`config.mk`:
```
export PLATFORM = ihp-sg13g2
export DESIGN_NAME = sha_logic_pipe
export DESIGN_NICKNAME = d
export VERILOG_FILES = /design/src/rtl/sha_pkg.sv /design/src/rtl/sha_logic_core.sv /design/src/rtl/sha_logic_pipe.sv
export SDC_FILE = /design/constraint.sdc
export NUM_CORES = 1
export LEC_CHECK = 0
export ABC_CLOCK_PERIOD_IN_PS = 1300
export BUFFER_PORTS_ARGS = -buffer_cell sg13g2_buf_2
export CORE_MARGIN = 30
export CORE_UTILIZATION = 56
export DETAILED_ROUTE_END_ITERATION = 8
export GPL_TIMING_DRIVEN = 0
export PLACE_DENSITY = 0.82
export SYNTH_ARGS = -nofsm -noshare
export SYNTH_HDL_FRONTEND = slang
export SYNTH_HIERARCHICAL = 1
export SYNTH_SLANG_ARGS = --single-unit
```
`constraint.sdc`:
```
create_clock -name clk -period 1.3 [get_ports clk]
set_input_delay 0.26 -clock clk [delete_from_list [all_inputs] [get_ports clk]]
set_output_delay 0.26 -clock clk [all_outputs]
set_load 0.02 [all_outputs]
```
`src/rtl/sha_pkg.sv`:
```
// Shared definitions for the SHA-2 logical-function datapath: opcodes,
// rotation/shift amounts for SHA-256 and SHA-512, and rotate/shift helpers.
package sha_pkg;

  typedef enum logic [2:0] {
    OP_CH    = 3'd0,
    OP_MAJ   = 3'd1,
    OP_BSIG0 = 3'd2,
    OP_BSIG1 = 3'd3,
    OP_SSIG0 = 3'd4,
    OP_SSIG1 = 3'd5
  } sha_op_e;

  // Row order: BSIG0, BSIG1, SSIG0, SSIG1. For the SSIG rows the third
  // amount is a zero-fill right shift instead of a rotation.
  localparam int unsigned SHA256_AMT [4][3] = '{
    '{ 2, 13, 22},
    '{ 6, 11, 25},
    '{ 7, 18,  3},
    '{17, 19, 10}
  };

  localparam int unsigned SHA512_AMT [4][3] = '{
    '{28, 34, 39},
    '{14, 18, 41},
    '{ 1,  8,  7},
    '{19, 61,  6}
  };

  function automatic int unsigned sig_amt(input int unsigned w,
                                          input int unsigned row,
                                          input int unsigned idx);
    return (w == 64) ? SHA512_AMT[row][idx] : SHA256_AMT[row][idx];
  endfunction

  // Words are carried in a 64-bit container; a 32-bit word lives in [31:0]
  // and rotates within those bits only.
  function automatic logic [63:0] rotr(input logic [63:0] x,
                                       input int unsigned n,
                                       input int unsigned w);
    logic [63:0] r;
    if (w == 32) begin
      r = {32'h0, (x[31:0] >> n) | (x[31:0] << (32 - n))};
    end else begin
      r = (x >> n) | (x << (64 - n));
    end
    return r;
  endfunction

  function automatic logic [63:0] shr(input logic [63:0] x,
                                      input int unsigned n,
                                      input int unsigned w);
    logic [63:0] r;
    if (w == 32) begin
      r = {32'h0, x[31:0] >> n};
    end else begin
      r = x >> n;
    end
    return r;
  endfunction

endpackage

```
`src/rtl/sha_logic_core.sv`:
```
// Combinational evaluation of one SHA-2 logical function (Ch, Maj, the two
// big sigmas and the two small sigmas) for 32- or 64-bit words.
module sha_logic_core
  import sha_pkg::*;
#(
  parameter int WIDTH = 32
) (
  input  logic [2:0]       op,
  input  logic [WIDTH-1:0] a,
  input  logic [WIDTH-1:0] b,
  input  logic [WIDTH-1:0] c,
  output logic [WIDTH-1:0] data,
  output logic             err
);

  localparam int unsigned W = WIDTH;

  if (WIDTH != 32 && WIDTH != 64) begin : g_bad_width
    $error("sha_logic_core: WIDTH must be 32 or 64");
  end

  logic [63:0] a64;
  logic [63:0] b64;
  logic [63:0] c64;
  logic [63:0] r64;
  sha_op_e     op_e;

  assign a64  = 64'(a);
  assign b64  = 64'(b);
  assign c64  = 64'(c);
  assign op_e = sha_op_e'(op);

  // NOTE: every variable written in an always_comb block gets a default at
  // the top; a path that leaves one unassigned would infer a latch.
  always_comb begin
    r64 = '0;
    err = 1'b0;
    case (op_e)
      OP_CH:    r64 = (a64 & b64) ^ (~a64 & c64);
      OP_MAJ:   r64 = (a64 & b64) ^ (a64 & c64) ^ (b64 & c64);
      OP_BSIG0: r64 = rotr(a64, sig_amt(W, 0, 0), W) ^
                      rotr(a64, sig_amt(W, 0, 1), W) ^
                      rotr(a64, sig_amt(W, 0, 2), W);
      OP_BSIG1: r64 = rotr(a64, sig_amt(W, 1, 0), W) ^
                      rotr(a64, sig_amt(W, 1, 1), W) ^
                      rotr(a64, sig_amt(W, 1, 2), W);
      OP_SSIG0: r64 = rotr(a64, sig_amt(W, 2, 0), W) ^
                      rotr(a64, sig_amt(W, 2, 1), W) ^
                      shr (a64, sig_amt(W, 2, 2), W);
      OP_SSIG1: r64 = rotr(a64, sig_amt(W, 3, 0), W) ^
                      rotr(a64, sig_amt(W, 3, 1), W) ^
                      shr (a64, sig_amt(W, 3, 2), W);
      default: begin
        r64 = '0;
        err = 1'b1;
      end
    endcase
  end

  assign data = r64[WIDTH-1:0];

endmodule

```
`src/rtl/sha_logic_pipe.sv`:
```
// Pipelined SHA-2 logical-function unit with valid/ready on both sides.
// Stage 1 evaluates the function; later stages are elastic delay registers.
module sha_logic_pipe
  import sha_pkg::*;
#(
  parameter int WIDTH  = 32,
  parameter int STAGES = 2,
  parameter int TAG_W  = 4
) (
  input  logic             clk,
  input  logic             rst,
  input  logic             in_valid,
  output logic             in_ready,
  input  logic [2:0]       in_op,
  input  logic [WIDTH-1:0] in_a,
  input  logic [WIDTH-1:0] in_b,
  input  logic [WIDTH-1:0] in_c,
  input  logic [TAG_W-1:0] in_tag,
  output logic             out_valid,
  input  logic             out_ready,
  output logic [WIDTH-1:0] out_data,
  output logic [TAG_W-1:0] out_tag,
  output logic             out_err,
  output logic             busy
);

  if (WIDTH != 32 && WIDTH != 64) begin : g_bad_width
    $error("sha_logic_pipe: WIDTH must be 32 or 64");
  end
  if (STAGES < 1 || STAGES > 4) begin : g_bad_stages
    $error("sha_logic_pipe: STAGES must be in 1..4");
  end

  logic [WIDTH-1:0] core_data;
  logic             core_err;

  sha_logic_core #(.WIDTH(WIDTH)) u_core (
    .op   (in_op),
    .a    (in_a),
    .b    (in_b),
    .c    (in_c),
    .data (core_data),
    .err  (core_err)
  );

  logic [STAGES-1:0] valid_q, valid_d;
  logic [STAGES-1:0] err_q,   err_d;
  logic [WIDTH-1:0]  data_q [STAGES];
  logic [WIDTH-1:0]  data_d [STAGES];
  logic [TAG_W-1:0]  tag_q  [STAGES];
  logic [TAG_W-1:0]  tag_d  [STAGES];
  logic [STAGES-1:0] load;

  always_comb begin
    // A stage accepts new contents when it is empty or its occupant moves on;
    // evaluated from the output end so ready ripples back through full stages.
    load[STAGES-1] = !valid_q[STAGES-1] || out_ready;
    for (int k = STAGES - 2; k >= 0; k--) begin
      load[k] = !valid_q[k] || load[k+1];
    end

    valid_d   = valid_q;
    err_d     = err_q;
    data_d    = data_q;
    tag_d     = tag_q;

    if (load[0]) begin
      valid_d[0] = in_valid;
      if (in_valid) begin
        data_d[0] = core_data;
        tag_d[0]  = in_tag;
        err_d[0]  = core_err;
      end
    end

    for (int k = 1; k < STAGES; k++) begin
      if (load[k]) begin
        valid_d[k] = valid_q[k-1];
        if (valid_q[k-1]) begin
          data_d[k] = data_q[k-1];
          tag_d[k]  = tag_q[k-1];
          err_d[k]  = err_q[k-1];
        end
      end
    end
  end

  // NOTE: sequential state uses non-blocking assignments only, so every flop
  // samples the pre-edge value of its neighbour regardless of statement order.
  // NOTE: the stage arrays are a handful of pipeline registers, not a memory,
  // so they are cleared on reset to give defined zero outputs.
  always_ff @(posedge clk) begin
    if (rst) begin
      valid_q <= '0;
      err_q   <= '0;
      for (int k = 0; k < STAGES; k++) begin
        data_q[k] <= '0;
        tag_q[k]  <= '0;
      end
    end else begin
      valid_q <= valid_d;
      err_q   <= err_d;
      for (int k = 0; k < STAGES; k++) begin
        data_q[k] <= data_d[k];
        tag_q[k]  <= tag_d[k];
      end
    end
  end

  assign in_ready  = load[0];
  assign out_valid = valid_q[STAGES-1];
  assign out_data  = data_q[STAGES-1];
  assign out_tag   = tag_q[STAGES-1];
  assign out_err   = err_q[STAGES-1];
  assign busy      = |valid_q;

endmodule

```
Yosys cells after proc, flatten, opt, wreduce, memory -nomap -nowiden
Index checks and enable logic that the tools add are counted.
{"block": "classes", "eq_ne": 5, "n_reduce_logical": 9, "bitwise_logic": 26, "muxes": 2}
{"operator": "$xor A32 B32 Y32", "n": 9}
{"operator": "$pmux W32 S6", "n": 1}
{"operator": "$and A32 B32 Y32", "n": 4}
{"operator": "$not A32 Y32", "n": 1}
{"operator": "$or A10 B32 Y32", "n": 1}
{"operator": "$or A13 B32 Y32", "n": 1}
{"operator": "$or A14 B32 Y32", "n": 1}
{"operator": "$or A15 B32 Y32", "n": 1}
{"operator": "$or A19 B32 Y32", "n": 1}
{"operator": "$or A21 B32 Y32", "n": 1}
{"operator": "$or A25 B32 Y32", "n": 1}
{"operator": "$or A26 B32 Y32", "n": 1}
{"operator": "$or A30 B32 Y32", "n": 1}
{"operator": "$or A7 B32 Y32", "n": 1}
{"operator": "$xor A32 B22 Y32", "n": 1}
{"operator": "$xor A32 B29 Y32", "n": 1}
{"operator": "$eq A3 B2 Y1 const B", "n": 2}
{"operator": "$eq A3 B3 Y1 const B", "n": 2}
{"operator": "$reduce_or A6 Y1", "n": 1}
{"operator": "$reduce_and A2 Y1", "n": 2}
{"operator": "$eq A3 B1 Y1 const B", "n": 1}
{"operator": "$logic_not A3 Y1", "n": 1}
{"operator": "$logic_not A1 Y1", "n": 2}
{"operator": "$logic_or A1 B1 Y1", "n": 2}
{"operator": "other kinds (2)", "n": 2}
{"block": "totals", "inputBits": 107, "output_inout_bits": 40, "wordCells": 50, "regBits": 76}

Logic depth before layout (Yosys ltp)
Gate-level depths: netlist of the first run.
{"block": "depth", "depth_word": 4, "depth_mapped": 9, "depth_no_buf": 6}

Modules after synthesis
Netlist of the first run, hierarchy kept.
{"module": "sha_logic_pipe", "area_per_inst_um2": 6755.0, "seq_area_each_um2": 3723.1, "instances": 1, "cells_each": 378}
{"module": "sha_logic_core", "area_per_inst_um2": 6666.9, "seq_area_each_um2": 0.0, "instances": 1, "cells_each": 520}

Worst setup path before layout of the first run
OpenSTA, ideal clock, no wires.
{"block": "synth_timing", "kind": "input port to flip-flop", "start": "input in_a[31]", "end": "register data_q[56] (netlist name)", "setup_time_ns": 0.122, "t_arrival_ns": 0.945, "t_required_ns": 1.178, "path_stages": 8, "path_slack_ns": 0.233, "path_buffers": 2, "cell_sequence": "buf_4 > buf_8 > xnor2_1 > xnor2_1 > a22oi_1 > nand3_1 > nor2b_1 > mux2_1"}
{"block": "synth_via", "elab_chain_len": 4}
{"element": "start: declaration", "line": "sha_logic_pipe.sv:15", "source": "input logic [WIDTH-1:0] in_a,"}
{"element": "$or A25 B32 Y32", "line": "sha_pkg.sv:43", "source": "r = {32'h0, (x[31:0] >> n) | (x[31:0] << (32 - n))};"}
{"element": "$xor A32 B32 Y32", "line": "sha_logic_core.sv:47", "source": "OP_SSIG0: r64 = rotr(a64, sig_amt(W, 2, 0), W) ^"}
{"element": "$xor A32 B29 Y32", "line": "sha_logic_core.sv:48", "source": "rotr(a64, sig_amt(W, 2, 1), W) ^"}
{"element": "$pmux W32 S6", "line": "sha_logic_core.sv:38", "source": "case (op_e)"}
{"element": "net core_data[24]", "line": "sha_logic_pipe.sv:34", "source": "logic [WIDTH-1:0] core_data;"}
{"element": "end signal: indexed assignment", "line": "sha_logic_pipe.sv:104", "source": "data_q[k] <= data_d[k];"}
{"element": "end: declaration", "line": "sha_logic_pipe.sv:48", "source": "logic [WIDTH-1:0] data_q [STAGES];"}
The timed path passes the listed nets, and every way through them passes these cells.
A chain may end at the register's enable or synchronous reset.

Final worst setup path of the first run
{"block": "layout_timing", "start": "register valid_q[0]", "end": "output busy"}
{"block": "layout_via", "elab_chain_len": 1}
{"element": "start: declaration", "line": "sha_logic_pipe.sv:46", "source": "logic [STAGES-1:0] valid_q, valid_d;"}
{"element": "start signal: assignment", "line": "sha_logic_pipe.sv:101", "source": "valid_q <= valid_d;"}
{"element": "$reduce_or A2 Y1", "line": "sha_logic_pipe.sv:115", "source": "assign busy = |valid_q;"}
{"element": "end: declaration", "line": "sha_logic_pipe.sv:24", "source": "output logic busy"}
Every way passes these cells.

==> results.sh, run 1 <==
export IMPL_status="finished, violations left"
export IMPL_violations="fanout limit"
export IMPL_final_util=0.725
export IMPL_syn_area_per_cell_um2=14.9
export IMPL_critPathLaunchType="flip-flop"
export IMPL_regArea_um2=3730
export IMPL_syn_area_um2=13400
export IMPL_die_area_um2=46200
export IMPL_detailed_place_hpwl_um=30900
export IMPL_critPathTopFamily="buffers and inverters"
export IMPL_yosysWarnings=4
export IMPL_ant_nets=0
export IMPL_worst_path_largest_cell_delay_ns=0.20
export IMPL_antenna_found_initial=0
export IMPL_power_density_nw_per_um2=455
export IMPL_multi_input_area_um2=7880
export IMPL_grt_max_degree=17
export IMPL_cts_tree="built"
export IMPL_finalCritPeriodShare=0.969
export IMPL_vias=7321
export IMPL_chipHeight_um=215
export IMPL_nFillCells=1089
export IMPL_yosys_register_bits=76
export IMPL_synth_distinct_cells=25
export IMPL_cap_violations=0
export IMPL_grt_usage=0.107
export IMPL_nets=1328
export IMPL_slew_viol_final=0
export IMPL_setup_slack_ns=0.0397
export IMPL_rows=40
export IMPL_relSlewSlack=0.863
export IMPL_total_leakage_power_nw=543
export IMPL_dpl_cell_count=1193
export IMPL_initial_core_util=0.574
export IMPL_final_layout_size_suffix_gt1_frac=0.221
export IMPL_fin_worst_skew_ns=0.00419
export IMPL_cts_clk_slew_worst_paths_ns=0.03
export IMPL_wl_metal3_um=16100
export IMPL_drt_iter0_drc=645
export IMPL_path_buf_inv=5
export IMPL_diodes=0
export IMPL_synth_cells=898
export IMPL_cts_made_buffers=17
export IMPL_io_buffers=138
export IMPL_viasPerCell=5.99
export IMPL_hold_viol_final=0
export IMPL_root_buffer="buf_8"
export IMPL_crit_type="flip-flop to primary output"
export IMPL_area_delta_synth_final_pct=26.1
export IMPL_cts_sinks=76
export IMPL_critical_path_cell_chain="buf_8, buf_16, buf_16, buf_16, or2_1, buf_8"
export IMPL_core_um2=23400
export IMPL_cp_max_fo=8
export IMPL_hold_path_class="primary input to flip-flop"
export IMPL_wl_metal4_um=4000
export IMPL_grt_pass1_wl_um=54500
export IMPL_final_cell_mix="211 x xnor2_1, 176 x buf_2, 111 x buf_1"
export IMPL_seq_area_frac_synth=0.277
export IMPL_hold_ws_ns=0.184
export IMPL_final_common_cell="xnor2_1"
export IMPL_ios=147
export IMPL_holdBufCountCts=0
export IMPL_first_pass_iters=6
export IMPL_drcViolationCount=0
export IMPL_clockBufferDepth=2
export IMPL_setup_viol=0
export IMPL_clock_latency_ns=0.29
export IMPL_fmax_mhz=793
export IMPL_routed_wl_um=37600
export IMPL_n_tap_cell=0
export IMPL_irDropWorstVdd_v=0.00951
export IMPL_cp_slowest_cell="dfrbpq_2"
export IMPL_wirelength_metal2_um=17200
export IMPL_first_global_vias=7361
export IMPL_dieWidth_um=215
export IMPL_avgRoutedWirePerCell_um=30.8
export IMPL_gr_total_overflow=0
export IMPL_required_ns=1.04
export IMPL_dp_slack_ns=-0.610
export IMPL_end_kind="primary output"
export IMPL_worst_pin_slew_ns=0.343
export IMPL_h_tree_depth=4
export IMPL_crit_arrival_ns=1.00
export IMPL_stdcell_count=1223
export IMPL_crit_top_cell="buf_16"
export IMPL_drv_fanout=1
export IMPL_globalplace_congestion=0.571
export IMPL_fin_crit_ns=1.26
==> worst min-delay path, cell delays in order <==
cell     delay (ns)
buf_2          0.06
inv_1          0.04
a21oi_1        0.07
==> path summary, 6_finish.rpt <==
path,start,end,slack (ns),cells past startpoint
max,valid_q[0]$_SDFFE_PP0P_,busy,0.04,6
min,in_valid,valid_q[0]$_SDFFE_PP0P_,0.18,3
max reg2reg,valid_q[1]$_SDFFE_PP0P_,data_q[51]$_SDFFE_PP0P_,0.04,8
min reg2reg,data_q[38]$_SDFFE_PP0P_,out_data[6]$_SDFFE_PP0P_,0.30,2
==> layout make-up <==
| type | count | area share |
|---|---|---|
| multi-input cells | 672 | 0.465 |
| flip-flops and latches | 76 | 0.220 |
| plain buffers | 125 | 0.103 |
| repair buffers | 230 | 0.127 |
| tie cells | 76 | 0.0326 |
| inverters | 23 | 0.00750 |
| clock buffers | 17 | 0.0443 |
| clock inverters | 4 | 0.00129 |
==> power breakdown <==
group	switching, W	internal [W]
clock	0.000755	0.00185
combinational	0.000871	0.000876
sequential	0.0000394	0.00332
total	0.00166	0.00604
==> state kept, by name, indices dropped and copies added, names as in the netlist <==
name and flops:
data_q 32, err_q 2, out_data 32, out_tag 4, tag_q 4, valid_q 2
==> cell usage after synthesis, drive strengths merged <==
cell    instances  area [µm²]
dfrbpq         76        3720
nand2b         14         132
nand3          68         617
xnor2         211        3060
inv            23         127
nand2          21         152
and2            3        27.2
a21oi          40         363
or2            13         118
nor2b          76         693
mux2           37         671
nor3            1        9.07
a221oi          1        14.5
xor2           32         464
nor2            3        32.7
o21ai          77         699
buf           126        1690
tiehi           1        7.26
a22oi          75         814
==> repair_timing <==
item,4_1_cts,5_1_grt
endpoints found under the setup margin,37,31
pin swaps,0,7
gates resized for setup,21,35
setup buffers,1,8
==> cells by family (layout without fill, tap and decap cells) <==
logic type             Yosys count  count (layout)  synth area share
AND/OR/NAND/NOR                199             199             0.133
buffers and inverters          149             399             0.136
flip-flops                      76              76             0.277
AO/OA/AOI/OAI                  193             193             0.141
XOR/XNOR                       243             243             0.263
other                            1              76          0.000541
multiplexers                    37              37            0.0500
==> through the flow <==
| step | TNS [ns] | instance area, µm² | power (W) |
|---|---|---|---|
| 2_1_floorplan | 0 | 14000 | 0.00454 |
| 3_3_place_gp | -0.0370 | 15200 | 0.00493 |
| 3_5_place_dp | -17.10 | 15800 | 0.00503 |
| 4_1_cts | -0.0311 | 16700 | 0.00765 |
| 5_1_grt | -0.787 | 16900 | 0.00795 |
| 6_report | 0 | 16900 | 0.00771 |
==> metal layers <==
layer,up-vias,global-route usage,part of all wire
Metal1,3605,-,-
Metal2,3239,0.253,0.46
Metal5,-,0,0.0090
Metal3,448,0.168,0.43
Metal4,29,0.0172,0.11
Power figures use the tool's default switching activity.
==> inputs of run 2 (changes only) <==
Settings changed: PLACE_DENSITY 0.82 to 0.91.
==> run 2 against run 1 <==
- combinational power grew 3%
- utilization grew 0.26 points
- clock-buffer cell count stayed put
- largest cell class unchanged
- clock skew is essentially flat
- largest power group unchanged
- via count rose by 8.7%
- sequential share of layout area down 0.078 points
- cell count is 0.41% higher
- the run ends with fanout limit, setup timing unresolved
- register-to-register slack about the same
- hold slack better by 0.0050 ns
- global-route usage is 0.30 points higher
- sequential power is essentially flat
==> results.sh, run 2 (synthesis gave the netlist of run 1 again) <==
export IMPL_status="finished, violations left"
export IMPL_violations="fanout limit, setup timing"
export IMPL_power_density_nw_per_um2=457
export IMPL_setup_slack_ns=-0.0302
export IMPL_total_power_w=0.00776
export IMPL_routed_wl_um=40700
export IMPL_relSlewSlack=0.865
export IMPL_avgRoutedWirePerCell_um=33.1
export IMPL_cts_tree="built"
export IMPL_first_global_vias=7457
export IMPL_grt_pass1_wl_um=55600
export IMPL_cts_clk_slew_worst_paths_ns=0.03
export IMPL_seq_power_share=0.433
export IMPL_diodes=0
export IMPL_dpl_cell_count=1194
export IMPL_drv_fanout=1
export IMPL_final_layout_size_suffix_gt1_frac=0.229
export IMPL_viasPerCell=6.48
export IMPL_grt_max_degree=17
export IMPL_hold_viol_final=0
export IMPL_grt_usage=0.110
export IMPL_antenna_found_initial=0
export IMPL_drcViolationCount=0
export IMPL_detailed_place_hpwl_um=31600
export IMPL_drt_iter0_drc=817
export IMPL_path_buf_inv=3
export IMPL_power_switching_w=0.00171
export IMPL_io_buffers=138
export IMPL_cts_made_buffers=17
export IMPL_clockPowerShare=0.335
export IMPL_hp_start="in_valid"
export IMPL_crit_start="in_a[8]"
export IMPL_nFillCells=965
export IMPL_critPathLaunchType="primary input"
export IMPL_end_kind="flip-flop"
export IMPL_setup_viol=2
export IMPL_slew_viol_final=0
export IMPL_vias=7959
export IMPL_required_ns=1.47
export IMPL_clockBufferDepth=2
export IMPL_p_int_w=0.00605
export IMPL_critical_path_cell_chain="buf_8, buf_1, xnor2_1, buf_2, xnor2_1, a22oi_1, nand3_1, nor2b_1, mux2_1"
export IMPL_holdBufCountCts=0
export IMPL_worst_pin_slew_ns=0.338
export IMPL_final_cell_mix="211 x xnor2_1, 188 x buf_2, 105 x buf_1"
export IMPL_crit_arrival_ns=1.50
export IMPL_gr_total_overflow=0
export IMPL_worst_path_largest_cell_delay_ns=0.25
export IMPL_swShare=0.221
export IMPL_clock_latency_ns=0.29
export IMPL_ios=147
export IMPL_cap_violations=0
export IMPL_fin_worst_skew_ns=0.00438
export IMPL_chipHeight_um=215
export IMPL_globalplace_congestion=0.578
export IMPL_multi_input_area_um2=7880
export IMPL_final_common_cell="xnor2_1"
export IMPL_root_buffer="buf_8"
export IMPL_cts_sinks=76
export IMPL_combPwrFrac=0.232
export IMPL_core_um2=23400
export IMPL_fmax_mhz=752
export IMPL_rr_startpoint="valid_q[1]$_SDFFE_PP0P_"
export IMPL_post_route_cell_area_um2=17000
export IMPL_nets=1333
export IMPL_crit_type="primary input to flip-flop"
export IMPL_hold_path_class="primary input to flip-flop"
export IMPL_fin_crit_ns=1.33
export IMPL_critPathTopFamily="buffers and inverters"
export IMPL_cp_slowest_cell="buf_1"
export IMPL_ant_nets=0
export IMPL_rsz0062_at_grt="yes"
export IMPL_finalCritPeriodShare=1.02
export IMPL_initial_core_util=0.574
export IMPL_stdcell_count=1228
export IMPL_first_pass_iters=7
export IMPL_hold_ws_ns=0.189
export IMPL_finalSetupTns_ns=-0.0310
export IMPL_total_leakage_power_nw=565
export IMPL_n_tap_cell=0
export IMPL_rows=40
export IMPL_area_delta_synth_final_pct=26.6
export IMPL_regArea_um2=3730
export IMPL_place_area_um2=15800
export IMPL_h_tree_depth=4
export IMPL_irDropWorstVdd_v=0.0131
export IMPL_dieWidth_um=215
export IMPL_die_area_um2=46200
export IMPL_cp_max_fo=8
export IMPL_crit_top_cell="xnor2_1"
## run 2: changes by cell type in the layout (fill, tap and decap cells not counted)
cell | before | now
buf_4 | 21 | 19
buf_8 | 45 | 46
buf_2 | 176 | 188
buf_1 | 111 | 105
## run 2: path summary, 6_finish.rpt
check / to / slack [ns] / cells past startpoint
max: data_q[54]$_SDFFE_PP0P_ / -0.03 / 9
min: valid_q[0]$_SDFFE_PP0P_ / 0.19 / 3
min reg2reg: out_data[14]$_SDFFE_PP0P_ / 0.31 / 2
max reg2reg: data_q[33]$_SDFFE_PP0P_ / 0.05 / 7
## run 2: stage by stage
step | setup WS, ns | util
after floorplan | 0.233 | -
after global placement | -0.0359 | 0.651
after detailed placement | -0.660 | 0.677
after CTS | -0.0539 | 0.714
after global routing | -0.0654 | 0.727
final | -0.0302 | 0.727
## run 2: worst reg2reg max path: stages (launching register included)
cell and delay, ns:
dfrbpq_2 0.20, nor2b_2 0.10, a21oi_1 0.12, buf_4 0.14
buf_4 0.13, buf_8 0.09, buf_4 0.13, mux2_1 0.21
## run 2: power groups by stage
stage	Combinational, W	Clock (W)	Sequential (W)
floorplan	0.00118	0	0.00337
global placement	0.00154	0	0.00338
detailed placement	0.00166	0	0.00338
CTS	0.00168	0.00261	0.00336
global route	0.00190	0.00272	0.00337
finish	0.00180	0.00260	0.00337
## run 2: metal layers
layer	vias to the layer above	share of wire	routed length, µm	GRT usage
Metal1	3610	-	-	-
Metal2	3556	0.44	18000	0.267
Metal3	749	0.40	16500	0.163
Metal4	44	0.15	5930	0.0225
Metal5	-	0.0075	305	0
## run 2: final cells by class
class | instances | area share
Tie cell | 76 | 0.0325
Timing Repair Buffer | 235 | 0.130
Buffer | 125 | 0.102
Clock buffer | 17 | 0.0441
Multi-Input combinational cell | 672 | 0.463
Clock inverter | 4 | 0.00128
Inverter | 23 | 0.00747
Sequential cell | 76 | 0.219
## run 2: what timing repair did
action / CTS / global route
setup buffers: 2 / 12
cloned: 0 / 0
endpoints found under the setup margin: 36 / 36
pin swaps: 2 / 9
resized for setup: 23 / 43
==> inputs of run 3 (changes only) <==
Settings changed: PLACE_DENSITY 0.91 to 0.84.
==> run 3 against run 2 <==
- highest routed layer unchanged
- worst setup slack improved by 0.043 ns
- utilization about the same
- maximum frequency increased by 3.3%
- critical endpoint is now data_q[44]$_SDFFE_PP0P_
- combinational power decreased by 2%
- the run ends with fanout limit unresolved
==> results.sh, run 3 (synthesis gave the netlist of run 1 again) <==
export IMPL_globalplace_congestion=0.574
export IMPL_vias=7474
export IMPL_initial_core_util=0.574
export IMPL_h_tree_depth=4
export IMPL_drv_fanout=1
export IMPL_power_density_nw_per_um2=454
export IMPL_critPathLaunchType="primary input"
export IMPL_wl_metal3_um=16200
export IMPL_first_pass_iters=5
export IMPL_dieWidth_um=215
export IMPL_detailed_place_hpwl_um=31200
export IMPL_slew_viol_final=0
export IMPL_end_kind="flip-flop"
export IMPL_fin_crit_ns=1.29
export IMPL_cts_tree="built"
export IMPL_rows=40
export IMPL_crit_arrival_ns=1.46
export IMPL_required_ns=1.47
export IMPL_avgRoutedWirePerCell_um=31.3
export IMPL_drt_iter0_drc=651
export IMPL_crit_type="primary input to flip-flop"
export IMPL_wirelength_metal2_um=17400
export IMPL_final_layout_size_suffix_gt1_frac=0.222
export IMPL_drcViolationCount=0
export IMPL_status="finished, violations left"
export IMPL_nFillCells=1048
export IMPL_reg2reg_slack_ns=0.07
export IMPL_grt_max_degree=17
export IMPL_routed_wl_um=38400
export IMPL_cts_made_buffers=17
export IMPL_core_um2=23400
export IMPL_fin_worst_skew_ns=0.00300
export IMPL_viasPerCell=6.08
export IMPL_clock_latency_ns=0.29
export IMPL_antenna_found_initial=0
export IMPL_final_cell_mix="211 x xnor2_1, 180 x buf_2, 115 x buf_1"
export IMPL_relSlewSlack=0.851
export IMPL_nets=1334
export IMPL_finalSetupTns_ns=0
export IMPL_finalCritPeriodShare=0.990
export IMPL_irDropWorstVdd_v=0.0113
export IMPL_worst_pin_slew_ns=0.373
export IMPL_diodes=0
export IMPL_io_buffers=138
export IMPL_cp_max_fo=8
export IMPL_dpl_cell_count=1194
export IMPL_cts_clk_slew_worst_paths_ns=0.03
export IMPL_hold_viol_final=0
export IMPL_chipHeight_um=215
export IMPL_grt_usage=0.108
export IMPL_setup_slack_ns=0.0129
export IMPL_die_area_um2=46200
export IMPL_first_global_vias=7428
export IMPL_setup_viol=0
export IMPL_ios=147
export IMPL_wl_metal4_um=4450
export IMPL_n_tap_cell=0
export IMPL_fmax_mhz=777
export IMPL_root_buffer="buf_8"
export IMPL_gr_total_overflow=0
export IMPL_final_common_cell="xnor2_1"
export IMPL_dp_slack_ns=-0.632
export IMPL_cap_violations=0
export IMPL_area_delta_synth_final_pct=26.5
export IMPL_cts_sinks=76
export IMPL_violations="fanout limit"
export IMPL_grt_pass1_wl_um=55200
export IMPL_ant_nets=0
export IMPL_total_leakage_power_nw=547
export IMPL_clockBufferDepth=2
export IMPL_hold_path_class="primary input to flip-flop"
export IMPL_stdcell_count=1229
==> run 3: final cells by class <==
cell class | count | area (µm²) | share of cell area
Multi-Input combinational cell | 672 | 7880 | 0.464
Sequential cell | 76 | 3730 | 0.219
Timing Repair Buffer | 236 | 2190 | 0.129
Buffer | 125 | 1740 | 0.102
Clock buffer | 17 | 749 | 0.0441
Tie cell | 76 | 552 | 0.0325
Inverter | 23 | 127 | 0.00748
Clock inverter | 4 | 21.8 | 0.00128
==> run 3: worst paths after layout <==
kind,startpoint,endpoint,depth (start not counted)
worst min-delay path,in_valid,valid_q[0]$_SDFFE_PP0P_,3
worst min register to register,data_q[42]$_SDFFE_PP0P_,out_data[10]$_SDFFE_PP0P_,2
worst max register to register,valid_q[0]$_SDFFE_PP0P_,out_data[24]$_SDFFE_PP0P_,7
worst max-delay path,in_a[31],data_q[44]$_SDFFE_PP0P_,9
==> run 3: critical path, stage by stage <==
cell	delay [ns]
buf_4	0.09
buf_8	0.08
buf_1	0.31
xnor2_1	0.18
xnor2_1	0.09
a22oi_1	0.09
nand3_1	0.14
nor2b_1	0.11
mux2_1	0.11
==> run 3: metal layers <==
metal,part of all wire,track usage,vias to the layer above
Metal5,0.0075,0.000914,-
Metal4,0.12,0.0163,39
Metal3,0.42,0.168,494
Metal2,0.45,0.259,3331
Metal1,-,-,3610
==> run 3: what timing repair did <==
item	CTS	global route
pin swaps	1	10
hold buffers	0	0
resized for setup	23	31
setup endpoints to repair	36	34
setup buffers	3	12
==> run 3: stage by stage <==
step | power [W] | hold slack, ns | util | area [µm²]
3_3_place_gp | 0.00493 | 0.285 | 0.651 | 15200
6_report | 0.00772 | 0.199 | 0.727 | 17000
3_5_place_dp | 0.00503 | 0.292 | 0.677 | 15800
4_1_cts | 0.00765 | 0.187 | 0.714 | 16700
2_1_floorplan | 0.00454 | 0.273 | - | 14000
5_1_grt | 0.00796 | 0.205 | 0.727 | 17000
==> run 3: power by group <==
part	internal, W	switching, W
logic	0.000881	0.000879
clock network	0.00185	0.000751
registers	0.00332	0.0000398
